### config.mk
export PLATFORM = ihp-sg13g2
export DESIGN_NAME = lut_func_pipe_flat
export DESIGN_NICKNAME = d
export VERILOG_FILES = /design/src/rtl/lut_func_pipe_if.sv /design/src/rtl/lut_func_pipe.sv /design/src/flat_wrapper.sv
export SDC_FILE = /design/constraint.sdc
export NUM_CORES = 1
export LEC_CHECK = 0
export BUFFER_PORTS_ARGS = -buffer_cell sg13g2_buf_4
export CORE_MARGIN = 22
export CORE_UTILIZATION = 60
export DETAILED_ROUTE_END_ITERATION = 6
export GPL_ROUTABILITY_DRIVEN = 0
export GPL_TIMING_DRIVEN = 0
export PLACE_DENSITY = 0.86
export REMOVE_ABC_BUFFERS = 1
export SLEW_MARGIN = 30
export SYNTH_ARGS = -nofsm -noshare
export SYNTH_HDL_FRONTEND = slang
export SYNTH_SLANG_ARGS = --single-unit
### constraint.sdc
create_clock -name clk -period 1.71 [get_ports clk]
set_input_delay 0.0855 -clock clk [delete_from_list [all_inputs] [get_ports clk]]
set_output_delay 0.0855 -clock clk [all_outputs]
set_load 0.01 [all_outputs]
### src/rtl/lut_func_pipe_if.sv
`default_nettype none
// ============================================================================
// Module   : lut_func_pipe_if
// Purpose  : Operand/result stream and table-config bundle for lut_func_pipe.
//            cfg_rdata exists only when LUT_READBACK_EN is defined.
// Revision : 1.0 - initial release
// ============================================================================
interface lut_func_pipe_if #(
    parameter int N_IN = 4
);
    logic            in_valid;
    logic            in_ready;
    logic [N_IN-1:0] in_x;
    logic            in_s;
    logic            out_valid;
    logic            out_ready;
    logic            out_o;
    logic            cfg_we;
    logic [1:0]      cfg_sel;
    logic [N_IN-1:0] cfg_addr;
    logic            cfg_data;
    logic            cfg_busy;
`ifdef LUT_READBACK_EN
    logic            cfg_rdata;
`endif

    modport master (
        output in_valid, in_x, in_s, out_ready,
        output cfg_we, cfg_sel, cfg_addr, cfg_data,
        input  in_ready, out_valid, out_o, cfg_busy
`ifdef LUT_READBACK_EN
        , input cfg_rdata
`endif
    );

    modport slave (
        input  in_valid, in_x, in_s, out_ready,
        input  cfg_we, cfg_sel, cfg_addr, cfg_data,
        output in_ready, out_valid, out_o, cfg_busy
`ifdef LUT_READBACK_EN
        , output cfg_rdata
`endif
    );
endinterface
`default_nettype wire

### src/rtl/lut_func_pipe.sv
`default_nettype none
// ============================================================================
// Module   : lut_func_pipe
// Purpose  : Three-stage pipelined evaluator of programmable truth tables,
//            O = S ? G[x] : F[{W[x], x[N_IN-2:0]}]. Optional table readback
//            port is enabled by defining LUT_READBACK_EN.
// Revision : 1.0 - initial release
// ============================================================================
module lut_func_pipe #(
    parameter int N_IN   = 4,
    parameter     W_INIT = 16'h47E7,
    parameter     F_INIT = 16'h6F44,
    parameter     G_INIT = 16'h2CE9
) (
    input  logic               clk,
    input  logic               rst,
    lut_func_pipe_if.slave     bus
);
    localparam int                 c_DEPTH  = 2 ** N_IN;
    localparam logic [c_DEPTH-1:0] c_W_INIT = c_DEPTH'(W_INIT);
    localparam logic [c_DEPTH-1:0] c_F_INIT = c_DEPTH'(F_INIT);
    localparam logic [c_DEPTH-1:0] c_G_INIT = c_DEPTH'(G_INIT);

    logic [c_DEPTH-1:0] r_tab_w;
    logic [c_DEPTH-1:0] r_tab_f;
    logic [c_DEPTH-1:0] r_tab_g;

    logic               r_v1, r_v2, r_v3;
    logic [N_IN-1:0]    r_x1;
    logic               r_s1, r_w1;
    logic               r_s2, r_f2, r_g2;
    logic               r_o3;

    logic               w_stall;
    logic               w_busy;
    logic               w_cfg_accept;
    logic               w_in_ready;
    logic               w_accept;
    logic [N_IN-1:0]    w_f_idx;

    assign w_stall      = r_v3 & ~bus.out_ready;
    assign w_busy       = r_v1 | r_v2 | r_v3;
    // Writes only land on an empty pipeline, so no item ever sees a half-updated table.
    assign w_cfg_accept = bus.cfg_we & ~w_busy & (bus.cfg_sel != 2'd3);
    assign w_in_ready   = ~w_stall & ~w_cfg_accept;
    assign w_accept     = bus.in_valid & w_in_ready;

    generate
        if (N_IN == 1) begin : g_fidx_w_only
            assign w_f_idx = r_w1;
        end else begin : g_fidx_cat
            assign w_f_idx = {r_w1, r_x1[N_IN-2:0]};
        end
    endgenerate

    always_ff @(posedge clk or posedge rst) begin
        if (rst) begin
            r_tab_w <= c_W_INIT;
            r_tab_f <= c_F_INIT;
            r_tab_g <= c_G_INIT;
        end else if (w_cfg_accept) begin
            case (bus.cfg_sel)
                2'd0:    r_tab_w[bus.cfg_addr] <= bus.cfg_data;
                2'd1:    r_tab_f[bus.cfg_addr] <= bus.cfg_data;
                2'd2:    r_tab_g[bus.cfg_addr] <= bus.cfg_data;
                default: ;
            endcase
        end
    end

    // A stall freezes every stage, bubbles included.
    always_ff @(posedge clk or posedge rst) begin
        if (rst) begin
            r_v1 <= 1'b0;
            r_v2 <= 1'b0;
            r_v3 <= 1'b0;
            r_x1 <= '0;
            r_s1 <= 1'b0;
            r_w1 <= 1'b0;
            r_s2 <= 1'b0;
            r_f2 <= 1'b0;
            r_g2 <= 1'b0;
            r_o3 <= 1'b0;
        end else if (!w_stall) begin
            r_v1 <= w_accept;
            if (w_accept) begin
                r_x1 <= bus.in_x;
                r_s1 <= bus.in_s;
                r_w1 <= r_tab_w[bus.in_x];
            end
            r_v2 <= r_v1;
            if (r_v1) begin
                r_s2 <= r_s1;
                r_f2 <= r_tab_f[w_f_idx];
                r_g2 <= r_tab_g[r_x1];
            end
            r_v3 <= r_v2;
            if (r_v2) begin
                r_o3 <= r_s2 ? r_g2 : r_f2;
            end
        end
    end

    assign bus.in_ready  = w_in_ready;
    assign bus.out_valid = r_v3;
    assign bus.out_o     = r_o3;
    assign bus.cfg_busy  = w_busy;

`ifdef LUT_READBACK_EN
    logic w_rdata;
    logic r_rdata;

    always_comb begin
        w_rdata = 1'b0;
        case (bus.cfg_sel)
            2'd0:    w_rdata = r_tab_w[bus.cfg_addr];
            2'd1:    w_rdata = r_tab_f[bus.cfg_addr];
            2'd2:    w_rdata = r_tab_g[bus.cfg_addr];
            default: w_rdata = 1'b0;
        endcase
    end

    always_ff @(posedge clk or posedge rst) begin
        if (rst) begin
            r_rdata <= 1'b0;
        end else begin
            r_rdata <= w_rdata;
        end
    end

    assign bus.cfg_rdata = r_rdata;
`endif

endmodule
`default_nettype wire

### src/flat_wrapper.sv
// flat-port wrapper written by rule: the top's interface ports become plain ports
module lut_func_pipe_flat 
#(
    parameter int N_IN   = 4,
    parameter     W_INIT = 16'h47E7,
    parameter     F_INIT = 16'h6F44,
    parameter     G_INIT = 16'h2CE9
)
  (clk, rst, bus_in_valid, bus_in_x, bus_in_s, bus_out_ready, bus_cfg_we, bus_cfg_sel, bus_cfg_addr, bus_cfg_data, bus_in_ready, bus_out_valid, bus_out_o, bus_cfg_busy);
  lut_func_pipe_if #(.N_IN(N_IN)) bus_i ();
  input  logic clk;
  input  logic rst;
  input wire logic [$bits(bus_i.in_valid)-1:0] bus_in_valid;
  input wire logic [$bits(bus_i.in_x)-1:0] bus_in_x;
  input wire logic [$bits(bus_i.in_s)-1:0] bus_in_s;
  input wire logic [$bits(bus_i.out_ready)-1:0] bus_out_ready;
  input wire logic [$bits(bus_i.cfg_we)-1:0] bus_cfg_we;
  input wire logic [$bits(bus_i.cfg_sel)-1:0] bus_cfg_sel;
  input wire logic [$bits(bus_i.cfg_addr)-1:0] bus_cfg_addr;
  input wire logic [$bits(bus_i.cfg_data)-1:0] bus_cfg_data;
  output wire logic [$bits(bus_i.in_ready)-1:0] bus_in_ready;
  output wire logic [$bits(bus_i.out_valid)-1:0] bus_out_valid;
  output wire logic [$bits(bus_i.out_o)-1:0] bus_out_o;
  output wire logic [$bits(bus_i.cfg_busy)-1:0] bus_cfg_busy;
  assign bus_i.in_valid = bus_in_valid;
  assign bus_i.in_x = bus_in_x;
  assign bus_i.in_s = bus_in_s;
  assign bus_i.out_ready = bus_out_ready;
  assign bus_i.cfg_we = bus_cfg_we;
  assign bus_i.cfg_sel = bus_cfg_sel;
  assign bus_i.cfg_addr = bus_cfg_addr;
  assign bus_i.cfg_data = bus_cfg_data;
  assign bus_in_ready = bus_i.in_ready;
  assign bus_out_valid = bus_i.out_valid;
  assign bus_out_o = bus_i.out_o;
  assign bus_cfg_busy = bus_i.cfg_busy;
  lut_func_pipe #(.N_IN(N_IN), .W_INIT(W_INIT), .F_INIT(F_INIT), .G_INIT(G_INIT)) u_core (.clk(clk), .rst(rst), .bus(bus_i));
endmodule
**Yosys cells after proc, flatten, opt, wreduce, memory -nomap -nowiden**

Cells that the tools add are included.

- Register bits: 61
- Input bits: 17
- Output and inout bits: 4
- Logic and storage cells: 52

- Order comparisons: 5
- Equality and inequality tests: 3
- Multiplexer cells: 12
- Bitwise operators: 11
- Reductions and logical operators: 8

Operators with widths:

| operator | number |
|---|---|
| 16-bit bitwise mux | 3 |
| 4-bit by 5-bit less-than comparator with 1-bit output, second input constant | 4 |
| 1-bit binary-select mux with 4-bit select | 3 |
| 2-bit AND reduction | 6 |
| 1-bit AND | 5 |
| 1-bit 2-to-1 mux | 5 |
| 1-bit demux with 4-bit select | 1 |
| 4-bit by 1-bit greater-or-equal comparator with 1-bit output, second input constant | 1 |
| 1-bit inverter | 4 |
| 2-bit by 1-bit equality test with 1-bit output, second input constant | 1 |
| 2-bit equality test, second input constant | 1 |
| 2-bit logical NOT | 1 |
| 2-bit inequality test, second input constant | 1 |
| 1-bit OR | 2 |
| 1-bit logical AND | 1 |

**Depth between registers and ports, before layout**

Gate-level depths: netlist (run 1).

- Word-level depth: 9
- Depth in mapped cells: 7
- Mapped depth without buffers: 5

**Worst setup path after synthesis (run 1)**

OpenSTA, ideal clock, no wires.

- Path type: register to register
- From: register u_core.r_v1
- To: register u_core.r_tab_w[2]
- Library setup time: 122 ps
- Data arrival time: 924 ps
- Required time: 1588 ps
- Slack: 663 ps
- Cell stages (with the launch flop): 8
- Period minus slack after synthesis: 1047 ps
- Path through: dfrbpq_1 > nor3_2 > and2_2 > nand3b_1 > buf_4 > buf_8 > nor2_1 > mux2_1

- Longest elaborated chain between the ends: 6

Ends and longest elaborated chain:

| item | RTL line | source |
|---|---|---|
| start: declaration | lut_func_pipe.sv:28 | `logic r_v1, r_v2, r_v3;` |
| start signal: assignment | lut_func_pipe.sv:85 | `r_v1 <= w_accept;` |
| 1-bit OR (2 in a row) | lut_func_pipe.sv:42 | `assign w_busy = r_v1 \| r_v2 \| r_v3;` |
| 1-bit inverter | lut_func_pipe.sv:44 | `assign w_cfg_accept = bus.cfg_we & ~w_busy & (bus.cfg_sel != 2'd3);` |
| 1-bit AND (2 in a row) | lut_func_pipe.sv:44 |  |
| 2-bit AND reduction (no line) | - |  |
| end signal: assignment | lut_func_pipe.sv:58 | `r_tab_w <= c_W_INIT;` |
| end signal: indexed assignment | lut_func_pipe.sv:63 | `2'd0: r_tab_w[bus.cfg_addr] <= bus.cfg_data;` |
| end: declaration | lut_func_pipe.sv:24 | `logic [c_DEPTH-1:0] r_tab_w;` |

Every way passes these cells.
A chain may end at the register's enable or synchronous reset.

**Worst setup path after layout (run 1)**

- From: register u_core.r_v1
- To: register u_core.r_tab_f[5]

- Longest elaborated chain between the ends: 6

Ends and longest elaborated chain:

| item | RTL line | source |
|---|---|---|
| 1-bit OR (2 in a row) | lut_func_pipe.sv:42 |  |
| 1-bit inverter | lut_func_pipe.sv:44 |  |
| 1-bit AND (2 in a row) | lut_func_pipe.sv:44 |  |
| 2-bit AND reduction (no line) | - |  |
| end signal: assignment | lut_func_pipe.sv:59 | `r_tab_f <= c_F_INIT;` |
| end signal: indexed assignment | lut_func_pipe.sv:64 | `2'd1: r_tab_f[bus.cfg_addr] <= bus.cfg_data;` |
| end: declaration | lut_func_pipe.sv:25 | `logic [c_DEPTH-1:0] r_tab_f;` |

Every way passes these cells.

==> results of run 1 <==
==> what timing repair did <==
item	CTS	global route
resized for setup	0	0
endpoints found under the hold margin	6	0
hold buffers	6	0
==> critical path, stage by stage (launching register included) <==
cell	delay, ns
dfrbpq_1	0.21
nor3_2	0.12
and2_2	0.16
nand3_1	0.13
buf_1	0.18
buf_1	0.19
nor2_1	0.11
mux2_1	0.18
==> worst paths after layout <==
path,to,slack (ns),startpoint,cells past startpoint
min reg2reg,u_core.r_g2,0.29,u_core.r_g2,2
max,u_core.r_tab_f[5],0.32,u_core.r_v1,7
min,u_core.r_v1,0.08,bus_in_valid,4
max reg2reg,u_core.r_tab_f[5],0.32,u_core.r_v1,7
max in group asynchronous,u_core.r_tab_f[6],1.01,rst,5
min in group asynchronous,u_core.r_v1,0.14,rst,3
==> power by group through the flow <==
stage                     Combinational (mW)  Clock [mW]  Sequential [mW]
after global placement                 0.552           0             2.40
final                                  0.633        1.11             2.35
after detailed placement               0.624           0             2.37
after floorplan                        0.411           0             2.36
after global routing                   0.681        1.17             2.37
after CTS                              0.636        1.12             2.35
==> cells by family (layout without fill, tap and decap cells) <==
group,after synthesis,in the layout,synth area share
AOI/OAI and AO/OA,18,18,0.0302
buffers and inverters,28,86,0.0445
muxes,68,68,0.251
and+or+nand+nor,101,101,0.150
DFF,61,61,0.524
==> flip-flops by register name, indices dropped and copies added, names as in the netlist, 4 cells and up <==
register and count:
u_core.r_tab_w 16, u_core.r_tab_g 16, u_core.r_tab_f 16, u_core.r_x1 4
==> cells in the mapped netlist (3+ instances only) <==
cell type | count | share of area
a21oi_1 | 10 | 0.016
nand3_1 | 8 | 0.013
dfrbpq_1 | 61 | 0.52
o21ai_1 | 6 | 0.0095
inv_1 | 12 | 0.011
mux2_1 | 58 | 0.18
buf_4 | 3 | 0.0076
nand2b_1 | 4 | 0.0064
nand2_1 | 18 | 0.023
nor2b_1 | 12 | 0.019
mux4_1 | 10 | 0.067
buf_8 | 3 | 0.012
nor2_1 | 39 | 0.050
nor2_2 | 13 | 0.025
buf_1 | 9 | 0.011
==> final cells by class <==
class,count,area share
flip-flops and latches,61,0.459
multi-input cells,187,0.378
repair buffers,54,0.0908
clock buffers,17,0.0602
inverters,12,0.0100
clock inverters,3,0.00251
==> routing by layer <==
layer,track usage,wire (um)
Metal2,0.182,5070
Metal5,0,0
Metal4,0,272
Metal3,0.107,4270
==> stage by stage <==
| stage | setup slack, ns | setup TNS (ns) |
|---|---|---|
| after floorplan | 0.300 | 0 |
| after global placement | -0.0546 | -2.67 |
| after detailed placement | 0.331 | 0 |
| after CTS | 0.319 | 0 |
| after global routing | 0.207 | 0 |
| final | 0.323 | 0 |
==> flow_metrics.py, run 1 <==
metrics = {
    "run_status": {
        "status": "complete, but fails checks",
        "violations": "fanout limit",
    },
    "timing": {
        "drv_fanout": 1,
        "min_period_ns": 1.39,
        "rsz0062_at_grt": "no",
        "relSlewSlack": 0.851,
        "tightestPinTransition_ns": 0.374,
        "fmax_mhz": 721,
        "fin_skew_ns": 0.00245,
        "finalCritPeriodShare": 0.811,
        "finalHoldViolations": 0,
        "setup_viol": 0,
        "slew_violations": 0,
        "finalHoldWorstSlack_ns": 0.0775,
    },
    "floorplan": {
        "row_count": 25,
        "core_mm2": 0.00916,
        "ios": 21,
        "start_util": 0.623,
        "die_h_um": 142,
        "nWellTaps": 0,
        "die-area_mm2": 0.0200,
        "die_w_um": 142,
    },
    "worst_setup_path": {
        "cp.required_ns": 1.92,
        "critPathLaunchType": "flip-flop",
        "cp_data_arrival_time_ns": 1.60,
        "cp-end-kind": "flip-flop",
        "path_max_fanout": 8,
        "critPathKind": "flip-flop to flip-flop",
    },
    "finish": {
        "final_cell_count_no_fill": 334,
        "drive_gt1_frac": 0.159,
        "final_cell_mix": "dfrbpq_1 (61), mux2_1 (58), nor2_1 (39)",
        "antenna_cells": 0,
        "syn_to_final_growth_pct": 14.2,
        "multiInputGateArea_mm2": 0.00246,
        "nets": 350,
        "final_area_mm2": 0.00652,
        "layout_commonest_cell": "dfrbpq_1",
        "seqCellArea_mm2": 0.00299,
        "nFillCells": 375,
        "final_util": 0.711,
    },
    "power": {
        "clockPowerShare": 0.270,
        "p_int_mw": 3.32,
        "leakage_nw": 215,
        "finalPower_mw": 4.09,
        "comb_power_share": 0.155,
        "power_density_mw_per_mm2": 628,
        "p_sw_frac": 0.190,
        "p_seq_frac": 0.575,
        "switching_power_mw": 0.777,
        "peakVddDrop_uv": 3350,
    },
    "clocking": {
        "cts_tree": "built",
        "numCtsBuffers": 17,
        "clkTransAtPathRegs_ns": 0.03,
        "clock_latency_ns": 0.33,
        "clockBufferDepth": 2,
        "cts_root_buf": "buf_4",
        "cts_sinks": 61,
        "htree_num_levels": 4,
        "cts_setup_buffers": 0,
    },
    "synthesis": {
        "synthFlopType": "dfrbpq_1",
        "syn-instance-count": 276,
        "postSynthAreaPerCell_um2": 20.7,
        "yosysUniqueCellTypes": 23,
        "synth-seq-area-share": 0.524,
        "yosys_warnings": 1,
        "synth_area_mm2": 0.00570,
        "synth-seq-cells": 61,
    },
    "detailed_routing": {
        "vias": 2155,
        "ant_nets": 0,
        "wl_per_cell_um": 28.8,
        "drcViolationCount": 0,
        "routed_wl_mm": 9.62,
        "dr.pass1.iters": 4,
        "viasPerCell": 6.45,
        "drt_iter0_drc": 117,
    },
    "grt": {
        "groute.usage.overall": 0.0698,
        "grt_max_degree": 17,
        "grt_pass1_wl_mm": 15.1,
        "grt_overflow_total": 0,
        "grt_pass1_vias": 2286,
        "antenna_found_initial": 0,
    },
    "placement": {
        "placed_cell_area_mm2": 0.00601,
        "place_hpwl_mm": 7.29,
        "io_buffers": 20,
        "dp_cells": 308,
    },
    "min_path": {
        "worstHoldPathType": "input pin to flip-flop",
    },
    "flow_run": {
        "max_cap_viol_count": 0,
    },
}
(Power assumes the default switching activity.)
==> inputs of run 2 (changes only) <==
==> constraint.sdc (replaced) <==
create_clock -name clk -period 1.4 [get_ports clk]
set_input_delay 0.07 -clock clk [delete_from_list [all_inputs] [get_ports clk]]
set_output_delay 0.07 -clock clk [all_outputs]
set_load 0.01 [all_outputs]
==> run 2 against run 1 <==
The flow still finishes with violations (fanout limit); die area unchanged; clock power grew 22%; critical path depth shrank 1; power up 22%; worst setup slack got worse by 0.22 ns; cell count did not move; via count down 0.32%; global-route usage is the same; count of clock-buffer cells in the layout unchanged; largest power group unchanged.
==> flow_metrics.py, run 2 (synthesis gave the netlist of run 1 again) <==
metrics = {
    "worst_setup_path": {
        "critPathKind": "flip-flop to flip-flop",
        "path_max_fanout": 8,
        "cp_data_arrival_time_ns": 1.51,
        "reg2regPathDepth": 6,
        "critPathLaunchType": "flip-flop",
        "r2r_start": "u_core.r_v1",
        "timing.rr.end": "u_core.r_tab_g[12]",
        "cp.required_ns": 1.61,
        "cp-end-kind": "flip-flop",
        "r2r_setup_slack_ns": 0.10,
    },
    "clocking": {
        "clockBufferDepth": 2,
        "cts_tree": "built",
        "cts_root_buf": "buf_4",
        "numCtsBuffers": 17,
        "htree_num_levels": 4,
        "cts_sinks": 61,
        "cts_setup_buffers": 0,
        "clock_latency_ns": 0.33,
        "clkTransAtPathRegs_ns": 0.03,
    },
    "timing": {
        "slew_violations": 0,
        "fin_skew_ns": 0.00287,
        "tightestPinTransition_ns": 0.411,
        "setup_viol": 0,
        "min_period_ns": 1.30,
        "finalHoldViolations": 0,
        "finalCritPeriodShare": 0.927,
        "fmax_mhz": 771,
        "drv_fanout": 1,
        "relSlewSlack": 0.836,
        "rsz0062_at_grt": "no",
        "fin_tns_setup_ns": 0,
    },
    "grt": {
        "grt_overflow_total": 0,
        "groute.usage.overall": 0.0698,
        "grt_max_degree": 17,
        "grt_pass1_vias": 2286,
        "antenna_found_initial": 0,
        "grt_pass1_wl_mm": 15.1,
    },
    "detailed_routing": {
        "vias": 2148,
        "drt_iter0_drc": 112,
        "drcViolationCount": 0,
        "viasPerCell": 6.43,
        "routed_wl_mm": 9.64,
        "wl_per_cell_um": 28.9,
        "ant_nets": 0,
        "dr.pass1.iters": 4,
    },
    "floorplan": {
        "die_w_um": 142,
        "nWellTaps": 0,
        "die-area_mm2": 0.0200,
        "core_mm2": 0.00916,
        "start_util": 0.623,
        "row_count": 25,
        "ios": 21,
        "die_h_um": 142,
    },
    "finish": {
        "antenna_cells": 0,
        "layout_commonest_cell": "dfrbpq_1",
        "nets": 350,
        "reg_top3": "u_core.r_tab_f x16, u_core.r_tab_g x16, u_core.r_tab_w x16",
        "syn_to_final_growth_pct": 14.4,
        "nFillCells": 375,
        "final_cell_mix": "dfrbpq_1 (61), mux2_1 (58), nor2_1 (39)",
        "drive_gt1_frac": 0.165,
    },
    "min_path": {
        "hold_start": "bus_in_valid",
        "worstHoldEndpoint": "u_core.r_v1",
        "min_path_cells": 4,
        "worstHoldPathType": "input pin to flip-flop",
    },
    "power": {
        "switching_power_mw": 0.952,
        "p_int_mw": 4.05,
        "finalPower_mw": 5.00,
        "p_seq_frac": 0.575,
        "power_density_mw_per_mm2": 767,
        "p_sw_frac": 0.190,
        "leakage_nw": 214,
        "comb_power_share": 0.155,
        "peakVddDrop_uv": 3740,
        "clockPowerShare": 0.270,
    },
    "run_status": {
        "status": "complete, but fails checks",
        "violations": "fanout limit",
    },
    "flow_run": {
        "max_cap_viol_count": 0,
    },
    "placement": {
        "place_hpwl_mm": 7.29,
        "io_buffers": 20,
    },
}
run 2: changes by cell type in the layout (fill, tap and decap cells not counted):
cell / previous run / this run
buf_1: 28 / 26
buf_4: 21 / 22
buf_2: 0 / 1
run 2: per-layer routing:
layer / share of wire / up-vias / track usage / routed length, um
Metal5: 0.0031 / - / 0 / 30
Metal4: 0.026 / 2 / 0 / 248
Metal3: 0.44 / 49 / 0.107 / 4210
Metal2: 0.53 / 983 / 0.182 / 5150
Metal1: - / 1114 / - / -
run 2: area by class of cell:
type                       instances  area, um2  share of cell area
clock buffer                      17        392              0.0601
clock inverter                     3       16.3             0.00250
inverter                          12       65.3              0.0100
multi-input combinational        187       2460               0.377
sequential                        61       2990               0.458
timing repair buffer              54        601              0.0920
run 2: critical path, stage by stage (launching register included):
cell	delay, ns
dfrbpq_1	0.21
nor3_2	0.12
and2_2	0.16
nand3b_1	0.18
buf_1	0.24
nor2_2	0.10
mux2_1	0.18
run 2: stage by stage:
step | std cells | utilization | setup slack [ns] | hold slack [ns] | area [um2]
floorplan | 260 | - | -0.0101 | 0.199 | 5520
CTS | 334 | 0.711 | 0.00895 | 0.0517 | 6520
global placement | 280 | 0.634 | -0.349 | 0.267 | 5810
global route | 334 | 0.712 | 0.0124 | 0.0592 | 6520
detailed placement | 308 | 0.656 | 0.0207 | 0.274 | 6010
finish | 334 | 0.712 | 0.103 | 0.0657 | 6520
run 2: timing repair:
action,4_1_cts,5_1_grt
resized for setup,0,3
hold buffers,6,0
endpoints found under the setup margin,0,8
hold endpoints to repair,6,0
run 2: power groups by stage:
| stage | Clock, mW | Combinational (mW) | Sequential (mW) |
|---|---|---|---|
| 2_1_floorplan | 0 | 0.502 | 2.89 |
| 3_3_place_gp | 0 | 0.674 | 2.93 |
| 3_5_place_dp | 0 | 0.762 | 2.90 |
| 4_1_cts | 1.37 | 0.776 | 2.87 |
| 5_1_grt | 1.43 | 0.834 | 2.89 |
| 6_report | 1.35 | 0.777 | 2.88 |
run 2: worst max-delay path by stage:
stage / startpoint / to / slack, ns / cells past startpoint
after global routing: u_core.r_v1 / u_core.r_tab_g[15] / 0.01 / 6
after floorplan: u_core.r_v1 / u_core.r_tab_g[3] / -0.01 / 5
after global placement: rst / u_core.r_tab_g[11] / -0.35 / 2
after CTS: u_core.r_v1 / u_core.r_tab_f[5] / 0.009 / 7
after detailed placement: u_core.r_v1 / u_core.r_tab_f[5] / 0.02 / 7
final: u_core.r_v1 / u_core.r_tab_g[12] / 0.10 / 6
==> inputs of run 3 (changes only) <==
--- a/config.mk
+++ b/config.mk
@@ -11,6 +11,7 @@
 export DETAILED_ROUTE_END_ITERATION = 6
 export GPL_ROUTABILITY_DRIVEN = 0
 export GPL_TIMING_DRIVEN = 0
+export MAX_ROUTING_LAYER = Metal4
 export PLACE_DENSITY = 0.86
 export REMOVE_ABC_BUFFERS = 1
 export SLEW_MARGIN = 30
==> constraint.sdc (replaced) <==
create_clock -name clk -period 1.4 [get_ports clk]
set_input_delay 0.07 -clock clk [delete_from_list [all_inputs] [get_ports clk]]
set_output_delay 0.07 -clock clk [all_outputs]
set_load 0.1 [all_outputs]
==> run 3 against run 2 <==
Worst setup slack improved by 0.0071 ns; combinational power rose by 20%; the flow still finishes with violations (fanout limit); power rose by 3.1%.
==> flow_metrics.py, run 3 (synthesis gave the netlist of run 1 again) <==
metrics = {
    "timing": {
        "drv_fanout": 1,
        "fin_tns_setup_ns": 0,
        "tightestPinTransition_ns": 0.434,
        "finalHoldViolations": 0,
        "min_period_ns": 1.29,
        "finalCritPeriodShare": 0.922,
        "relSlewSlack": 0.827,
        "setup_viol": 0,
        "rsz0062_at_grt": "no",
        "slew_violations": 0,
        "fmax_mhz": 775,
        "fin_skew_ns": 0.00271,
    },
    "grt": {
        "grt_max_degree": 17,
        "grt_pass1_wl_mm": 15.1,
        "antenna_found_initial": 0,
        "grt_pass1_vias": 2294,
        "groute.usage.overall": 0.0974,
        "grt_overflow_total": 0,
    },
    "floorplan": {
        "die_h_um": 142,
        "die-area_mm2": 0.0200,
        "nWellTaps": 0,
        "core_mm2": 0.00916,
        "start_util": 0.623,
        "die_w_um": 142,
        "ios": 21,
        "row_count": 25,
    },
    "flow_run": {
        "max_cap_viol_count": 0,
    },
    "clocking": {
        "clkTransAtPathRegs_ns": 0.03,
        "cts_root_buf": "buf_4",
        "htree_num_levels": 4,
        "clock_latency_ns": 0.33,
        "numCtsBuffers": 17,
        "cts_tree": "built",
        "clockBufferDepth": 2,
        "cts_sinks": 61,
    },
    "placement": {
        "place_hpwl_mm": 7.29,
        "dp_cells": 308,
        "io_buffers": 20,
    },
    "run_status": {
        "status": "complete, but fails checks",
        "violations": "fanout limit",
    },
    "detailed_routing": {
        "wl_per_cell_um": 28.8,
        "wl_metal2_mm": 5.13,
        "drcViolationCount": 0,
        "ant_nets": 0,
        "dr_wl_metal4_um": 237,
        "routed_wl_mm": 9.63,
        "viasPerCell": 6.49,
        "wl_metal3_mm": 4.27,
        "drt_iter0_drc": 95,
        "vias": 2168,
        "dr.pass1.iters": 4,
    },
    "worst_setup_path": {
        "path_max_fanout": 8,
        "critPathKind": "flip-flop to flip-flop",
        "cp_data_arrival_time_ns": 1.50,
        "cp-end-kind": "flip-flop",
        "cp.required_ns": 1.61,
        "critPathLaunchType": "flip-flop",
    },
    "power": {
        "peakVddDrop_uv": 3740,
        "power_density_mw_per_mm2": 791,
        "leakage_nw": 214,
    },
    "min_path": {
        "worstHoldPathType": "input pin to flip-flop",
    },
    "finish": {
        "final_cell_mix": "dfrbpq_1 (61), mux2_1 (58), nor2_1 (39)",
        "reg_top3": "u_core.r_tab_f x16, u_core.r_tab_g x16, u_core.r_tab_w x16",
        "drive_gt1_frac": 0.165,
        "syn_to_final_growth_pct": 14.4,
        "final_cell_count_no_fill": 334,
        "layout_commonest_cell": "dfrbpq_1",
        "antenna_cells": 0,
        "nets": 350,
    },
}
-- run 3: cell counts in the layout (fill, tap and decap cells not counted) --
No cell type changed its count.
-- run 3: area by class of cell --
| type | instances | area [um2] |
|---|---|---|
| fillers | 375 | 2640 |
| flip-flops and latches | 61 | 2990 |
| clock buffers | 17 | 392 |
| repair buffers | 54 | 601 |
| multi-input cells | 187 | 2460 |
| inverters | 12 | 65.3 |
| clock inverters | 3 | 16.3 |
-- run 3: critical path, stage by stage, from the launching register on --
cell and delay, ns:
dfrbpq_1 0.20, nor3_2 0.12, and2_2 0.16, nand3b_1 0.18, buf_1 0.24, nor2_2 0.10, mux2_1 0.18
-- run 3: power breakdown --
part	internal [mW]	switching [mW]	total, mW
Sequential	2.73	0.143	2.88
Combinational	0.458	0.478	0.935
Clock	0.865	0.485	1.35
Total	4.06	1.10	5.16
-- run 3: per-layer routing --
layer	part of all wire	GRT usage
Metal5	0	-
Metal4	0.025	0
Metal3	0.44	0.107
Metal2	0.53	0.182
-- run 3: repair_timing --
action,CTS,global route
hold endpoints to repair,6,0
setup endpoints to repair,0,8
setup buffers,0,0
hold buffers,6,0
resized for setup,0,3
-- run 3: path summary, 6_finish.rpt --
kind                                            to  cells after the start  slack [ns]         start
worst max register to register  u_core.r_tab_g[12]                      6        0.11   u_core.r_v1
min in group asynchronous              u_core.r_v1                      3        0.13           rst
worst min-delay path                   u_core.r_v1                      4        0.06  bus_in_valid
worst max-delay path            u_core.r_tab_g[12]                      6        0.11   u_core.r_v1
worst min register to register         u_core.r_g2                      2        0.29   u_core.r_g2
max in group asynchronous              u_core.r_w1                      5        0.72           rst
-- run 3: through the flow --
| step | hold slack [ns] | util | setup WS (ns) | total power, mW | area, um2 |
|---|---|---|---|---|---|
| after floorplan | 0.199 | - | -0.270 | 3.55 | 5520 |
| after global placement | 0.267 | 0.634 | -0.349 | 3.77 | 5810 |
| after detailed placement | 0.274 | 0.656 | 0.0207 | 3.82 | 6010 |
| after CTS | 0.0517 | 0.711 | 0.00895 | 5.18 | 6520 |
| after global routing | 0.0586 | 0.712 | 0.00780 | 5.32 | 6520 |
| final | 0.0633 | 0.712 | 0.110 | 5.16 | 6520 |
